[src/rtl/rotdc_event_decoder.sv]
// Linearises ring-oscillator TDC start/stop snapshots into timestamps and pairs them into intervals.
// Three decode stages feed a registered pairing FSM; no backpressure, one snapshot accepted per cycle.
module rotdc_event_decoder #(
  parameter int ROLEN_HALF  = 126,
  parameter int COUNTER_LEN = 64,
  parameter int FINE_W      = 9,
  parameter int TIMEOUT_CYC = 4096
) (
  input  logic                          clk,
  input  logic                          rst_n,
  input  logic                          snap_valid,
  input  logic                          snap_is_stop,
  input  logic [2*ROLEN_HALF+2:0]       snap_ring,
  input  logic [COUNTER_LEN-1:0]        snap_coarse,
  output logic                          res_valid,
  output logic [COUNTER_LEN+FINE_W-1:0] res_interval,
  output logic                          res_bubble,
  output logic                          err_order,
  output logic                          err_restart,
  output logic                          err_timeout,
  output logic                          busy
);
  localparam int STAGES = 2*ROLEN_HALF+3;
  localparam int TS_W   = COUNTER_LEN+FINE_W;
  localparam int IDX_W  = $clog2(STAGES);
  localparam int CNT_W  = $clog2(TIMEOUT_CYC+1);

  typedef enum logic {IDLE, ARMED} state_t;

  // S1: raw snapshot capture
  logic                   s1_vld_q, s1_stop_q;
  logic [STAGES-1:0]      s1_ring_q;
  logic [COUNTER_LEN-1:0] s1_coarse_q;

  // S2: edge vector and bubble detection
  logic                   s2_vld_q, s2_stop_q, s2_bub_q, s2_bub_d;
  logic [STAGES-1:0]      s2_edge_q, s2_edge_d, s2_ring_q;
  logic [COUNTER_LEN-1:0] s2_coarse_q;

  // S3: decoded timestamp
  logic                   s3_vld_q, s3_stop_q, s3_bub_q;
  logic [TS_W-1:0]        s3_ts_q, s3_ts_d;
  logic [IDX_W-1:0]       idx;
  logic [FINE_W-1:0]      fine;

  // Pairing FSM and registered outputs
  state_t                 state_q, state_d;
  logic [CNT_W-1:0]       cnt_q, cnt_d;
  logic [TS_W-1:0]        start_ts_q, start_ts_d;
  logic                   start_bub_q, start_bub_d;
  logic                   res_valid_q, res_valid_d;
  logic [TS_W-1:0]        res_interval_q, res_interval_d;
  logic                   res_bubble_q, res_bubble_d;
  logic                   err_order_q, err_order_d;
  logic                   err_restart_q, err_restart_d;
  logic                   err_timeout_q, err_timeout_d;

  always_comb begin
    s2_edge_d = '0;
    for (int i = 0; i < STAGES; i++) begin
      s2_edge_d[i] = ~(s1_ring_q[i] ^ s1_ring_q[(i+1) % STAGES]);
    end
    s2_bub_d = ((s2_edge_d & (s2_edge_d - STAGES'(1))) != '0) || (s2_edge_d == '0);
  end

  // Lowest set edge wins; scanning downward leaves the smallest index last.
  always_comb begin
    idx = '0;
    for (int i = STAGES-1; i >= 0; i--) begin
      if (s2_edge_q[i]) idx = IDX_W'(i);
    end
    fine    = s2_ring_q[idx] ? FINE_W'(idx) : FINE_W'(idx) + FINE_W'(STAGES);
    s3_ts_d = TS_W'(s2_coarse_q) * TS_W'(2*STAGES) + TS_W'(fine);
  end

  always_ff @(posedge clk) begin
    if (!rst_n) begin
      s1_vld_q    <= 1'b0;
      s1_stop_q   <= 1'b0;
      s1_ring_q   <= '0;
      s1_coarse_q <= '0;
      s2_vld_q    <= 1'b0;
      s2_stop_q   <= 1'b0;
      s2_bub_q    <= 1'b0;
      s2_edge_q   <= '0;
      s2_ring_q   <= '0;
      s2_coarse_q <= '0;
      s3_vld_q    <= 1'b0;
      s3_stop_q   <= 1'b0;
      s3_bub_q    <= 1'b0;
      s3_ts_q     <= '0;
    end else begin
      s1_vld_q    <= snap_valid;
      s1_stop_q   <= snap_is_stop;
      s1_ring_q   <= snap_ring;
      s1_coarse_q <= snap_coarse;
      s2_vld_q    <= s1_vld_q;
      s2_stop_q   <= s1_stop_q;
      s2_bub_q    <= s2_bub_d;
      s2_edge_q   <= s2_edge_d;
      s2_ring_q   <= s1_ring_q;
      s2_coarse_q <= s1_coarse_q;
      s3_vld_q    <= s2_vld_q;
      s3_stop_q   <= s2_stop_q;
      s3_bub_q    <= s2_bub_q;
      s3_ts_q     <= s3_ts_d;
    end
  end

  // A decoded event in the timeout cycle takes precedence over the timeout.
  always_comb begin
    state_d        = state_q;
    cnt_d          = cnt_q;
    start_ts_d     = start_ts_q;
    start_bub_d    = start_bub_q;
    res_valid_d    = 1'b0;
    res_interval_d = res_interval_q;
    res_bubble_d   = res_bubble_q;
    err_order_d    = 1'b0;
    err_restart_d  = 1'b0;
    err_timeout_d  = 1'b0;
    case (state_q)
      IDLE: begin
        if (s3_vld_q) begin
          if (s3_stop_q) begin
            err_order_d = 1'b1;
          end else begin
            state_d     = ARMED;
            start_ts_d  = s3_ts_q;
            start_bub_d = s3_bub_q;
            cnt_d       = '0;
          end
        end
      end
      ARMED: begin
        if (s3_vld_q && s3_stop_q) begin
          res_valid_d    = 1'b1;
          res_interval_d = s3_ts_q - start_ts_q;
          res_bubble_d   = start_bub_q | s3_bub_q;
          state_d        = IDLE;
        end else if (s3_vld_q) begin
          err_restart_d = 1'b1;
          start_ts_d    = s3_ts_q;
          start_bub_d   = s3_bub_q;
          cnt_d         = '0;
        end else if (cnt_q == CNT_W'(TIMEOUT_CYC-1)) begin
          err_timeout_d = 1'b1;
          state_d       = IDLE;
        end else begin
          cnt_d = cnt_q + CNT_W'(1);
        end
      end
      default: state_d = IDLE;
    endcase
  end

  always_ff @(posedge clk) begin
    if (!rst_n) begin
      state_q        <= IDLE;
      cnt_q          <= '0;
      start_ts_q     <= '0;
      start_bub_q    <= 1'b0;
      res_valid_q    <= 1'b0;
      res_interval_q <= '0;
      res_bubble_q   <= 1'b0;
      err_order_q    <= 1'b0;
      err_restart_q  <= 1'b0;
      err_timeout_q  <= 1'b0;
    end else begin
      state_q        <= state_d;
      cnt_q          <= cnt_d;
      start_ts_q     <= start_ts_d;
      start_bub_q    <= start_bub_d;
      res_valid_q    <= res_valid_d;
      res_interval_q <= res_interval_d;
      res_bubble_q   <= res_bubble_d;
      err_order_q    <= err_order_d;
      err_restart_q  <= err_restart_d;
      err_timeout_q  <= err_timeout_d;
    end
  end

  assign res_valid    = res_valid_q;
  assign res_interval = res_interval_q;
  assign res_bubble   = res_bubble_q;
  assign err_order    = err_order_q;
  assign err_restart  = err_restart_q;
  assign err_timeout  = err_timeout_q;
  assign busy         = (state_q == ARMED);

endmodule

[config.mk]
export PLATFORM = ihp-sg13g2
export DESIGN_NAME = rotdc_event_decoder
export DESIGN_NICKNAME = d
export VERILOG_FILES = /design/src/rtl/rotdc_event_decoder.sv
export SDC_FILE = /design/constraint.sdc
export NUM_CORES = 2
export LEC_CHECK = 0
export ABC_CLOCK_PERIOD_IN_PS = 9510
export BUFFER_PORTS_ARGS = -buffer_cell sg13g2_buf_2
export CAP_MARGIN = 10
export CELL_PAD_IN_SITES_DETAIL_PLACEMENT = 1
export CELL_PAD_IN_SITES_GLOBAL_PLACEMENT = 2
export CORE_ASPECT_RATIO = 1.75
export CORE_MARGIN = 20
export CORE_UTILIZATION = 44
export DETAILED_ROUTE_END_ITERATION = 8
export GPL_ROUTABILITY_DRIVEN = 0
export PLACE_DENSITY_LB_ADDON = 0.12
export SYNTH_ARGS = -nofsm -noshare
export SYNTH_HDL_FRONTEND = slang
export SYNTH_SLANG_ARGS = --single-unit
[constraint.sdc]
create_clock -name clk -period 9.51 [get_ports clk]
set_input_delay 1.4265 -clock clk [delete_from_list [all_inputs] [get_ports clk]]
set_output_delay 1.4265 -clock clk [all_outputs]
set_load 0.05 [all_outputs]
[ihp-sg13g2_excerpts/config.mk]
# Excerpt of ihp-sg13g2/config.mk
# A value set with ?= is a default, which the design's own settings replace.
export DONT_USE_CELLS += \
sg13g2_lgcp_1 \
sg13g2_sighold \
sg13g2_slgcp_1 \
sg13g2_dfrbp_2
export MIN_ROUTING_LAYER    ?= Metal2
export MAX_ROUTING_LAYER    ?= Metal5
[ihp-sg13g2_excerpts/tech.lef]
# Excerpt of ihp-sg13g2/lef/sg13g2_tech.lef
LAYER Metal1
  TYPE ROUTING ;
  DIRECTION HORIZONTAL ;
  PITCH 0.42 ;
  WIDTH 0.16 ;
END Metal1
LAYER Metal2
  TYPE ROUTING ;
  DIRECTION VERTICAL ;
  PITCH 0.48 ;
  WIDTH 0.20 ;
END Metal2
LAYER Metal3
  TYPE ROUTING ;
  DIRECTION HORIZONTAL ;
  PITCH 0.42 ;
  WIDTH 0.20 ;
END Metal3
LAYER Metal4
  TYPE ROUTING ;
  DIRECTION VERTICAL ;
  PITCH 0.48 ;
  WIDTH 0.20 ;
END Metal4
LAYER Metal5
  TYPE ROUTING ;
  DIRECTION HORIZONTAL ;
  PITCH 0.42 ;
  WIDTH 0.20 ;
END Metal5
# Excerpt of ihp-sg13g2/lef/sg13g2_stdcell.lef
SITE CoreSite
  CLASS CORE ;
  SIZE 0.48 BY 3.78 ;
END CoreSite
[ihp-sg13g2_excerpts/setRC.tcl]
# Excerpt of ihp-sg13g2/setRC.tcl
# Resistance in kohm and capacitance in pF, per um of wire. Final timing uses extracted values instead.
set_layer_rc -layer Metal2 -resistance 2.53519E-03 -capacitance 1.69121E-04
set_layer_rc -layer Metal3 -resistance 1.54329E-03 -capacitance 1.82832E-04
set_layer_rc -layer Metal4 -resistance 6.31424E-04 -capacitance 1.66454E-04
set_layer_rc -layer Metal5 -resistance 6.84051E-04 -capacitance 8.57431E-05
set_wire_rc -signal -resistance 2.07259E-03 -capacitance 1.73072E-04
set_wire_rc -clock -resistance 2.48603E-03 -capacitance 1.44812E-04
[ihp-sg13g2_excerpts/cells.lib]
/* Excerpt of the cell library that the flow read, with its values unchanged. Cells: for some kinds
   of gate, the type with the most instances after synthesis. Some cells of the worst setup path
   after layout are included. Delay tables are given for some arcs of that path. The other tables
   are samples, cut to their first index points. Everything else is left out. */
/* ihp-sg13g2/lib/sg13g2_stdcell_typ_1p20V_25C.lib */
library (sg13g2_stdcell_typ_1p20V_25C) {
  delay_model : table_lookup;
  capacitive_load_unit (1,pf);
  leakage_power_unit : "1pW";
  time_unit : "1ns";
  voltage_unit : "1V";
  input_threshold_pct_fall : 50;
  input_threshold_pct_rise : 50;
  nom_temperature : 25;
  nom_voltage : 1.2;
  output_threshold_pct_fall : 50;
  output_threshold_pct_rise : 50;
  slew_lower_threshold_pct_fall : 20;
  slew_lower_threshold_pct_rise : 20;
  slew_upper_threshold_pct_fall : 80;
  slew_upper_threshold_pct_rise : 80;
  operating_conditions (sg13g2_stdcell_typ_1p20V_25C) {
    process : 1;
    temperature : 25;
    voltage : 1.2;
  }
  lu_table_template (TIMING_DELAY_7x7ds1) {
    variable_1 : input_net_transition;
    variable_2 : total_output_net_capacitance;
  }
  power_lut_template (passive_POWER_7x1ds1) {
    variable_1 : input_transition_time;
  }
  cell (sg13g2_a21oi_1) {
    area : 9.072;
    pin (Y) {
      direction : "output";
      function : "!((A1*A2)+B1)";
      timing () {
        related_pin : "A2";
        timing_sense : negative_unate;
        timing_type : combinational;
        cell_rise (TIMING_DELAY_7x7ds1) {
          index_1 ("0.0186, 0.0966, 0.174, 0.3294, 0.6408, 1.263, 2.5074");
          index_2 ("0.001, 0.0234, 0.039, 0.0648, 0.108, 0.18, 0.3");
          values ( \
            "0.0549455, 0.186451, 0.276798, 0.42621, 0.675843, 1.09195, 1.7847", \
            "0.0831245, 0.219637, 0.310125, 0.459486, 0.709508, 1.12567, 1.81979", \
            "0.100136, 0.247476, 0.338835, 0.488364, 0.738427, 1.15533, 1.84734", \
            "0.12236, 0.296557, 0.393826, 0.546295, 0.796906, 1.21322, 1.90683", \
            "0.149599, 0.375366, 0.487611, 0.654506, 0.914106, 1.33362, 2.02739", \
            "0.180584, 0.486707, 0.627909, 0.826543, 1.11728, 1.56075, 2.26428", \
            "0.221985, 0.635455, 0.826465, 1.08257, 1.43728, 1.94731, 2.70578" \
          );
        }
      }
    }
    pin (A1) {
      direction : "input";
      capacitance : 0.00301392;
    }
    pin (A2) {
      direction : "input";
      capacitance : 0.00304949;
    }
    pin (B1) {
      direction : "input";
      capacitance : 0.00287829;
    }
  }
  cell (sg13g2_buf_1) {
    area : 7.2576;
    cell_leakage_power : 110.317;
    pin (X) {
      direction : "output";
      function : "A";
    }
    pin (A) {
      direction : "input";
      capacitance : 0.00226339;
    }
  }
  cell (sg13g2_dfrbpq_1) {
    area : 48.9888;
    cell_leakage_power : 510.516;
    pin (Q) {
      direction : "output";
      function : "IQ";
      timing () {
        related_pin : "CLK";
        timing_sense : non_unate;
        timing_type : rising_edge;
        cell_fall (TIMING_DELAY_7x7ds1) {
          index_1 ("0.0186, 0.0966, 0.174, 0.3294, 0.6408, 1.263, 2.5074");
          index_2 ("0.001, 0.0234, 0.039, 0.0648, 0.108, 0.18, 0.3");
          values ( \
            "0.154285, 0.209118, 0.243731, 0.300859, 0.396453, 0.555453, 0.820278", \
            "0.191894, 0.246853, 0.281603, 0.338701, 0.434144, 0.593605, 0.857955", \
            "0.217177, 0.272107, 0.306819, 0.363899, 0.459339, 0.618299, 0.883161", \
            "0.253708, 0.308658, 0.343414, 0.400468, 0.495945, 0.654813, 0.919667", \
            "0.304544, 0.359502, 0.394272, 0.451322, 0.546755, 0.705678, 0.97054", \
            "0.373717, 0.428682, 0.463415, 0.520528, 0.615938, 0.774976, 1.03977", \
            "0.460282, 0.51517, 0.549932, 0.607023, 0.702482, 0.861511, 1.12629" \
          );
        }
      }
    }
    pin (CLK) {
      direction : "input";
      capacitance : 0.00276968;
      internal_power () {
        rise_power (passive_POWER_7x1ds1) {
          index_1 ("0.0186, 0.0966, 0.174");
          values ( \
            "0.0110468, 0.0106605, 0.0106869" \
          );
        }
      }
    }
    pin (D) {
      direction : "input";
      capacitance : 0.00141962;
    }
    pin (RESET_B) {
      direction : "input";
      capacitance : 0.00508666;
    }
    ff (IQ,IQN) {
      clear : "RESET_B'";
      clocked_on : "CLK";
      next_state : "D";
    }
  }
  cell (sg13g2_nor2_1) {
    area : 7.2576;
    cell_leakage_power : 82.9235;
    pin (Y) {
      direction : "output";
      function : "!(A+B)";
    }
    pin (A) {
      direction : "input";
      capacitance : 0.00304068;
    }
    pin (B) {
      direction : "input";
      capacitance : 0.00291906;
    }
  }
  cell (sg13g2_or2_1) {
    area : 9.072;
    pin (X) {
      direction : "output";
      function : "(A+B)";
      timing () {
        related_pin : "A";
        timing_sense : positive_unate;
        timing_type : combinational;
        cell_fall (TIMING_DELAY_7x7ds1) {
          index_1 ("0.0186, 0.0966, 0.174, 0.3294, 0.6408, 1.263, 2.5074");
          index_2 ("0.001, 0.0234, 0.039, 0.0648, 0.108, 0.18, 0.3");
          values ( \
            "0.0927283, 0.157376, 0.193404, 0.251186, 0.347438, 0.507274, 0.773598", \
            "0.122088, 0.187558, 0.223618, 0.281505, 0.377676, 0.537585, 0.803749", \
            "0.142595, 0.209748, 0.246085, 0.304107, 0.400403, 0.56034, 0.826462", \
            "0.172335, 0.242905, 0.279786, 0.338107, 0.434607, 0.594686, 0.861024", \
            "0.213307, 0.291009, 0.328787, 0.387454, 0.484162, 0.64445, 0.910705", \
            "0.26711, 0.357022, 0.396859, 0.456482, 0.553222, 0.713341, 0.979829", \
            "0.336375, 0.446058, 0.490839, 0.553883, 0.653295, 0.813734, 1.08136" \
          );
        }
      }
    }
    pin (A) {
      direction : "input";
      capacitance : 0.00246875;
    }
    pin (B) {
      direction : "input";
      capacitance : 0.00229712;
    }
  }
}
## Cells and area after synthesis, for the excerpt's cell types

Instances and area:

| cell | count | total area (um^2) |
|---|---|---|
| dfrbpq_1 | 1,140 | 55,847.2 |
| nor2_1 | 1,093 | 7,932.6 |
| buf_1 | 1,082 | 7,852.7 |
| a21oi_1 | 642 | 5,824.2 |
| or2_1 | 162 | 1,469.7 |
| types not in the excerpt (37) | 5,839 | 62,101.8 |
| total | 9,958 | 141,028.2 |

## Slew, load and delay along the final worst setup path

With extracted wires. A load is pins plus wire; the timer also models wire resistance, so a delay can differ from the table's value at that load.

- Path type: flip-flop to flip-flop
- Clock arrival at the launching flip-flop: 0.3953 ns

Arcs:

| cell | arc | edges | input wire delay (ns) | input slew (ns) | load (pF) | arc delay (ns) |
|---|---|---|---|---|---|---|
| dfrbpq_1 | CLK->Q | rise->fall | 0.0000 | 0.0278 | 0.0140 | 0.1905 |
| or2_1 | A->X | fall->fall | 0.0003 | 0.0512 | 0.0169 | 0.1510 |
| nor3_1 | C->Y | fall->rise | 0.0002 | 0.0685 | 0.0068 | 0.1240 |
| nand3_1 | B->Y | rise->fall | 0.0001 | 0.1251 | 0.0235 | 0.2350 |
| nor4_1 | C->Y | fall->rise | 0.0004 | 0.2227 | 0.0251 | 0.4500 |
| and4_1 | C->X | rise->rise | 0.0012 | 0.4642 | 0.0056 | 0.2599 |
| o21ai_1 | B1->Y | rise->fall | 0.0001 | 0.0550 | 0.0104 | 0.0835 |
| a21oi_1 | A1->Y | fall->rise | 0.0001 | 0.1103 | 0.1208 | 0.7743 |
| buf_2 | A->X | rise->rise | 0.0014 | 1.0024 | 0.1369 | 0.4502 |
| buf_2 | A->X | rise->rise | 0.0171 | 0.2884 | 0.0917 | 0.2809 |
| mux4_1 | S0->X | rise->fall | 0.0012 | 0.1931 | 0.0086 | 0.2914 |
| mux4_1 | A2->X | fall->fall | 0.0001 | 0.0556 | 0.0058 | 0.2024 |
| [10 not listed] | -- | -- | -- | -- | -- | -- |
| nand3_1 | C->Y | rise->fall | 0.0000 | 0.0916 | 0.0098 | 0.1362 |
| a21oi_1 | A2->Y | fall->rise | 0.0001 | 0.1078 | 0.0297 | 0.2599 |
| nand2b_1 | A_N->Y | rise->rise | 0.0008 | 0.2717 | 0.0387 | 0.2356 |
| buf_1 | A->X | rise->rise | 0.0008 | 0.1748 | 0.0173 | 0.1528 |
| or3_1 | C->X | rise->rise | 0.0001 | 0.0806 | 0.0237 | 0.1525 |
| or2_1 | B->X | rise->rise | 0.0006 | 0.1032 | 0.0291 | 0.1702 |
| nand2b_1 | B->Y | rise->fall | 0.0006 | 0.1242 | 0.0100 | 0.1117 |
| a21oi_1 | A2->Y | fall->rise | 0.0002 | 0.0791 | 0.0040 | 0.0947 |
| nor2_1 | A->Y | rise->fall | 0.0000 | 0.0766 | 0.0055 | 0.0582 |
| o21ai_1 | A2->Y | fall->rise | 0.0001 | 0.0378 | 0.0066 | 0.1055 |
| xnor2_1 | B->Y | rise->rise | 0.0001 | 0.1006 | 0.0047 | 0.1127 |
| nor2_1 | B->Y | rise->fall | 0.0000 | 0.0956 | 0.0018 | 0.0458 |

- Arrival time: 7.5042 ns
- Required time: 9.7922 ns
- Setup slack: 2.2881 ns

==> run metrics <==
status=complete, no violations; Fillers=roughly 22,000; Vias=just under 70,000; io pins=around 400; Area growth syn-to-layout=9.95%; Least-Margin Pin Slew=1.15 ns; FMAX=around 140 MHz; R2R cell count=33; count leader, synth=dfrbpq_1; 1st-iter DRT viols=5,473; R2R Setup Slk=between 2 and 2.5 ns; H-tree Lvls=5; Worst-Skew Late Latency=approximately 0.42 ns; final net count=around 11,000; Metal4 WL post-DR=around 38,000 um; max incr delay on CP=about 0.77 ns; synth cell count leaders=dfrbpq_1 (1,140), nor2_1 (1,093), buf_1 (1,082); die area=roughly 370,000 um2; area of the multi-input gates=72,900 um2; core area=~320,000 um2; initial antenna violation count=11; worst hold path depth=1; DPL Wire Length=342,000 um; sequential share of the synthesized area=39.6%; largest net degree at the start of global routing=9; Final setup viols=0; kind of critical path=reg2reg; DP Worst Slack=2.26 ns; std cell rows=just under 200; Global Route Usage Sum=between 10% and 20%; placed insts=10,700; max-fanout violation count=0; Buf+Inv Stages, Crit Path=3; vias in the first global route=66,600; worst hold path class=reg2reg; Final Non-Filler Cells=10,900; drt drc=0; hold violation total from the final report=0; Slew headroom=a little over half; Root Buffer=buf_16; Worst EP arrival=~7.5 ns; Worst-path clk slew=~0.030 ns; min-delay src=s1_coarse_q[23]; worst vdd ir=between 3 and 4 mV; design area=between 150,000 and 200,000 um2; Netlist cell types=42; number of synthesized register bits=about 1,100; fin. max-slew vios=0; Seq. cell area=55,800 um2; CP delay by family, top=simple AND/OR/NAND/NOR gates; first-pass GRT wire length=564,000 um; Critical Path Sink Type=flop; antenna viol nets, final=0; Area after DPL=146,000 um2; Die X-Extent=between 400 and 500 um; setup TNS=0 ns; clock skew=0.0308 ns; CP Launch Type=flop; Resized cells post-CTS=0; synthesized area=between 100,000 and 150,000 um2; yosys warns=1; CTS Buffer Depth=4; Final Power=14.7 mW; clk sinks=about 1,100; postcts setup bufs=0; Overflow after GRT=0; Setup WS post-layout=approximately 2.3 ns; Cells after Synth=around 10,000; Hold Path End=s2_coarse_q[23]; FF-to-FF Start=s2_edge_q[107]; routed len/inst=between 30 and 40 um; Metal3 WL=between 100,000 and 150,000 um; Leakage=roughly 10000 nW; RSZ-0062 raised after global routing=no; DR vias/cell=~6.4; Worst path slowest cell=a21oi_1; Hold Buf Count CTS=0; Synth top area share=between 30% and 40%; drt pass-1 iters=5; CTS tree=built; RR Endpoint=s3_ts_q[42]; Critical Path RT=between 9 and 10 ns; peak fanout along the critical path=8; starting density of the core=~44%; wl on Metal2=237,000 um; Max-Cap Viols=0; Min Clock Period, post-route=slightly above 7 ns; DRT Wirelength=around 400,000 um; cell taking the most area after synthesis=dfrbpq_1; # Taps=0; period utilization=75.9%; Avg Inst Size Synth=roughly 14 um2; layout cell share with drive strength beyond 1=between 5 and 6%; Port-buffer cells=about 400; cts bufs inserted=between 150 and 200; Primary FF master, synth=dfrbpq_1; Die Span Y=roughly 790 um; Area contributors post-synth=dfrbpq_1 (40%), xnor2_1 (7.6%), nor2_1 (5.6%); Power Dens Cells=~95 nW/um2
## registers in the layout, indices dropped and copies added (netlist names), 13 cells and up
name / flops
start_ts_q: 73
s3_ts_q: 73
s2_coarse_q: 64
cnt_q: 13
s2_edge_q: 255
res_interval: 73
s2_ring_q: 255
s1_ring_q: 255
s1_coarse_q: 64
## power by group
| part | internal (mW) | switching [mW] | total [mW] |
|---|---|---|---|
| sequential | 6.88 | 0.333 | 7.21 |
| combinational | 1.11 | 1.69 | 2.80 |
| clock | 3.08 | 1.58 | 4.66 |
| total | 11.1 | 3.60 | 14.7 |
## how the worst max path moves through the flow
stage	end	from	depth (start not counted)	slack (ns)
after floorplan	s3_ts_q[71]	s2_coarse_q[2]	48	4.32
after global routing	s3_ts_q[42]	s2_edge_q[107]	34	1.77
after CTS	s3_ts_q[47]	s2_edge_q[107]	32	2.23
final	s3_ts_q[42]	s2_edge_q[107]	33	2.29
after detailed placement	s3_ts_q[42]	s2_edge_q[119]	34	2.26
after global placement	s3_ts_q[47]	s2_edge_q[119]	32	2.40
## through the flow
step                      hold slack (ns)  utilization (%)
after floorplan                     0.249                -
after global placement              0.250             45.8
after detailed placement            0.253             45.8
after CTS                           0.239             48.7
after global routing                0.263             48.7
final                               0.253             48.7
## layout make-up
class / count / area share, %
multi-input combinational: 7163 / 47.0
tie: 1140 / 5.34
timing repair buffer: 833 / 4.37
inverter: 384 / 1.35
antenna: 5 / 0.0176
sequential: 1140 / 36.0
clock inverter: 1 / 0.00702
clock buffer: 201 / 5.88
## layer usage
layer / global-route usage (%) / vias to the layer above / part of all wire, %
Metal5: 0 / - / 0.063
Metal2: 39.0 / 32700 / 59
Metal4: 2.86 / 51 / 9.6
Metal3: 15.1 / 2745 / 31
Metal1: - / 34000 / -
## layout by cell type, fill, tap and decap left out, types with 259 or more instances in the layout
master,Yosys,final
buf_1,1082,429
dfrbpq_1,1140,1140
a21oi_1,642,642
o21ai_1,615,615
and2_1,789,789
inv_1,382,382
nor3_1,364,364
nor2_1,1093,1093
tiehi,1,1140
xor2_1,259,259
nor2b_1,269,269
nand2_1,704,704
xnor2_1,740,740
buf_2,114,404
nand2b_1,307,307
## cells by family (layout without fill, tap and decap cells)
group                     after synthesis  after routing  share of synthesized area (%)
muxes                                 176            176                           3.25
and+or+nand+nor                      4332           4332                           26.5
DFF                                  1140           1140                           39.6
buffers and inverters                1654           1419                           8.69
xor gates and xnor gates              999            999                           10.3
other                                   1           1145                        0.00515
AOI/OAI and AO/OA                    1656           1656                           11.6
(Power assumes the default switching activity.)
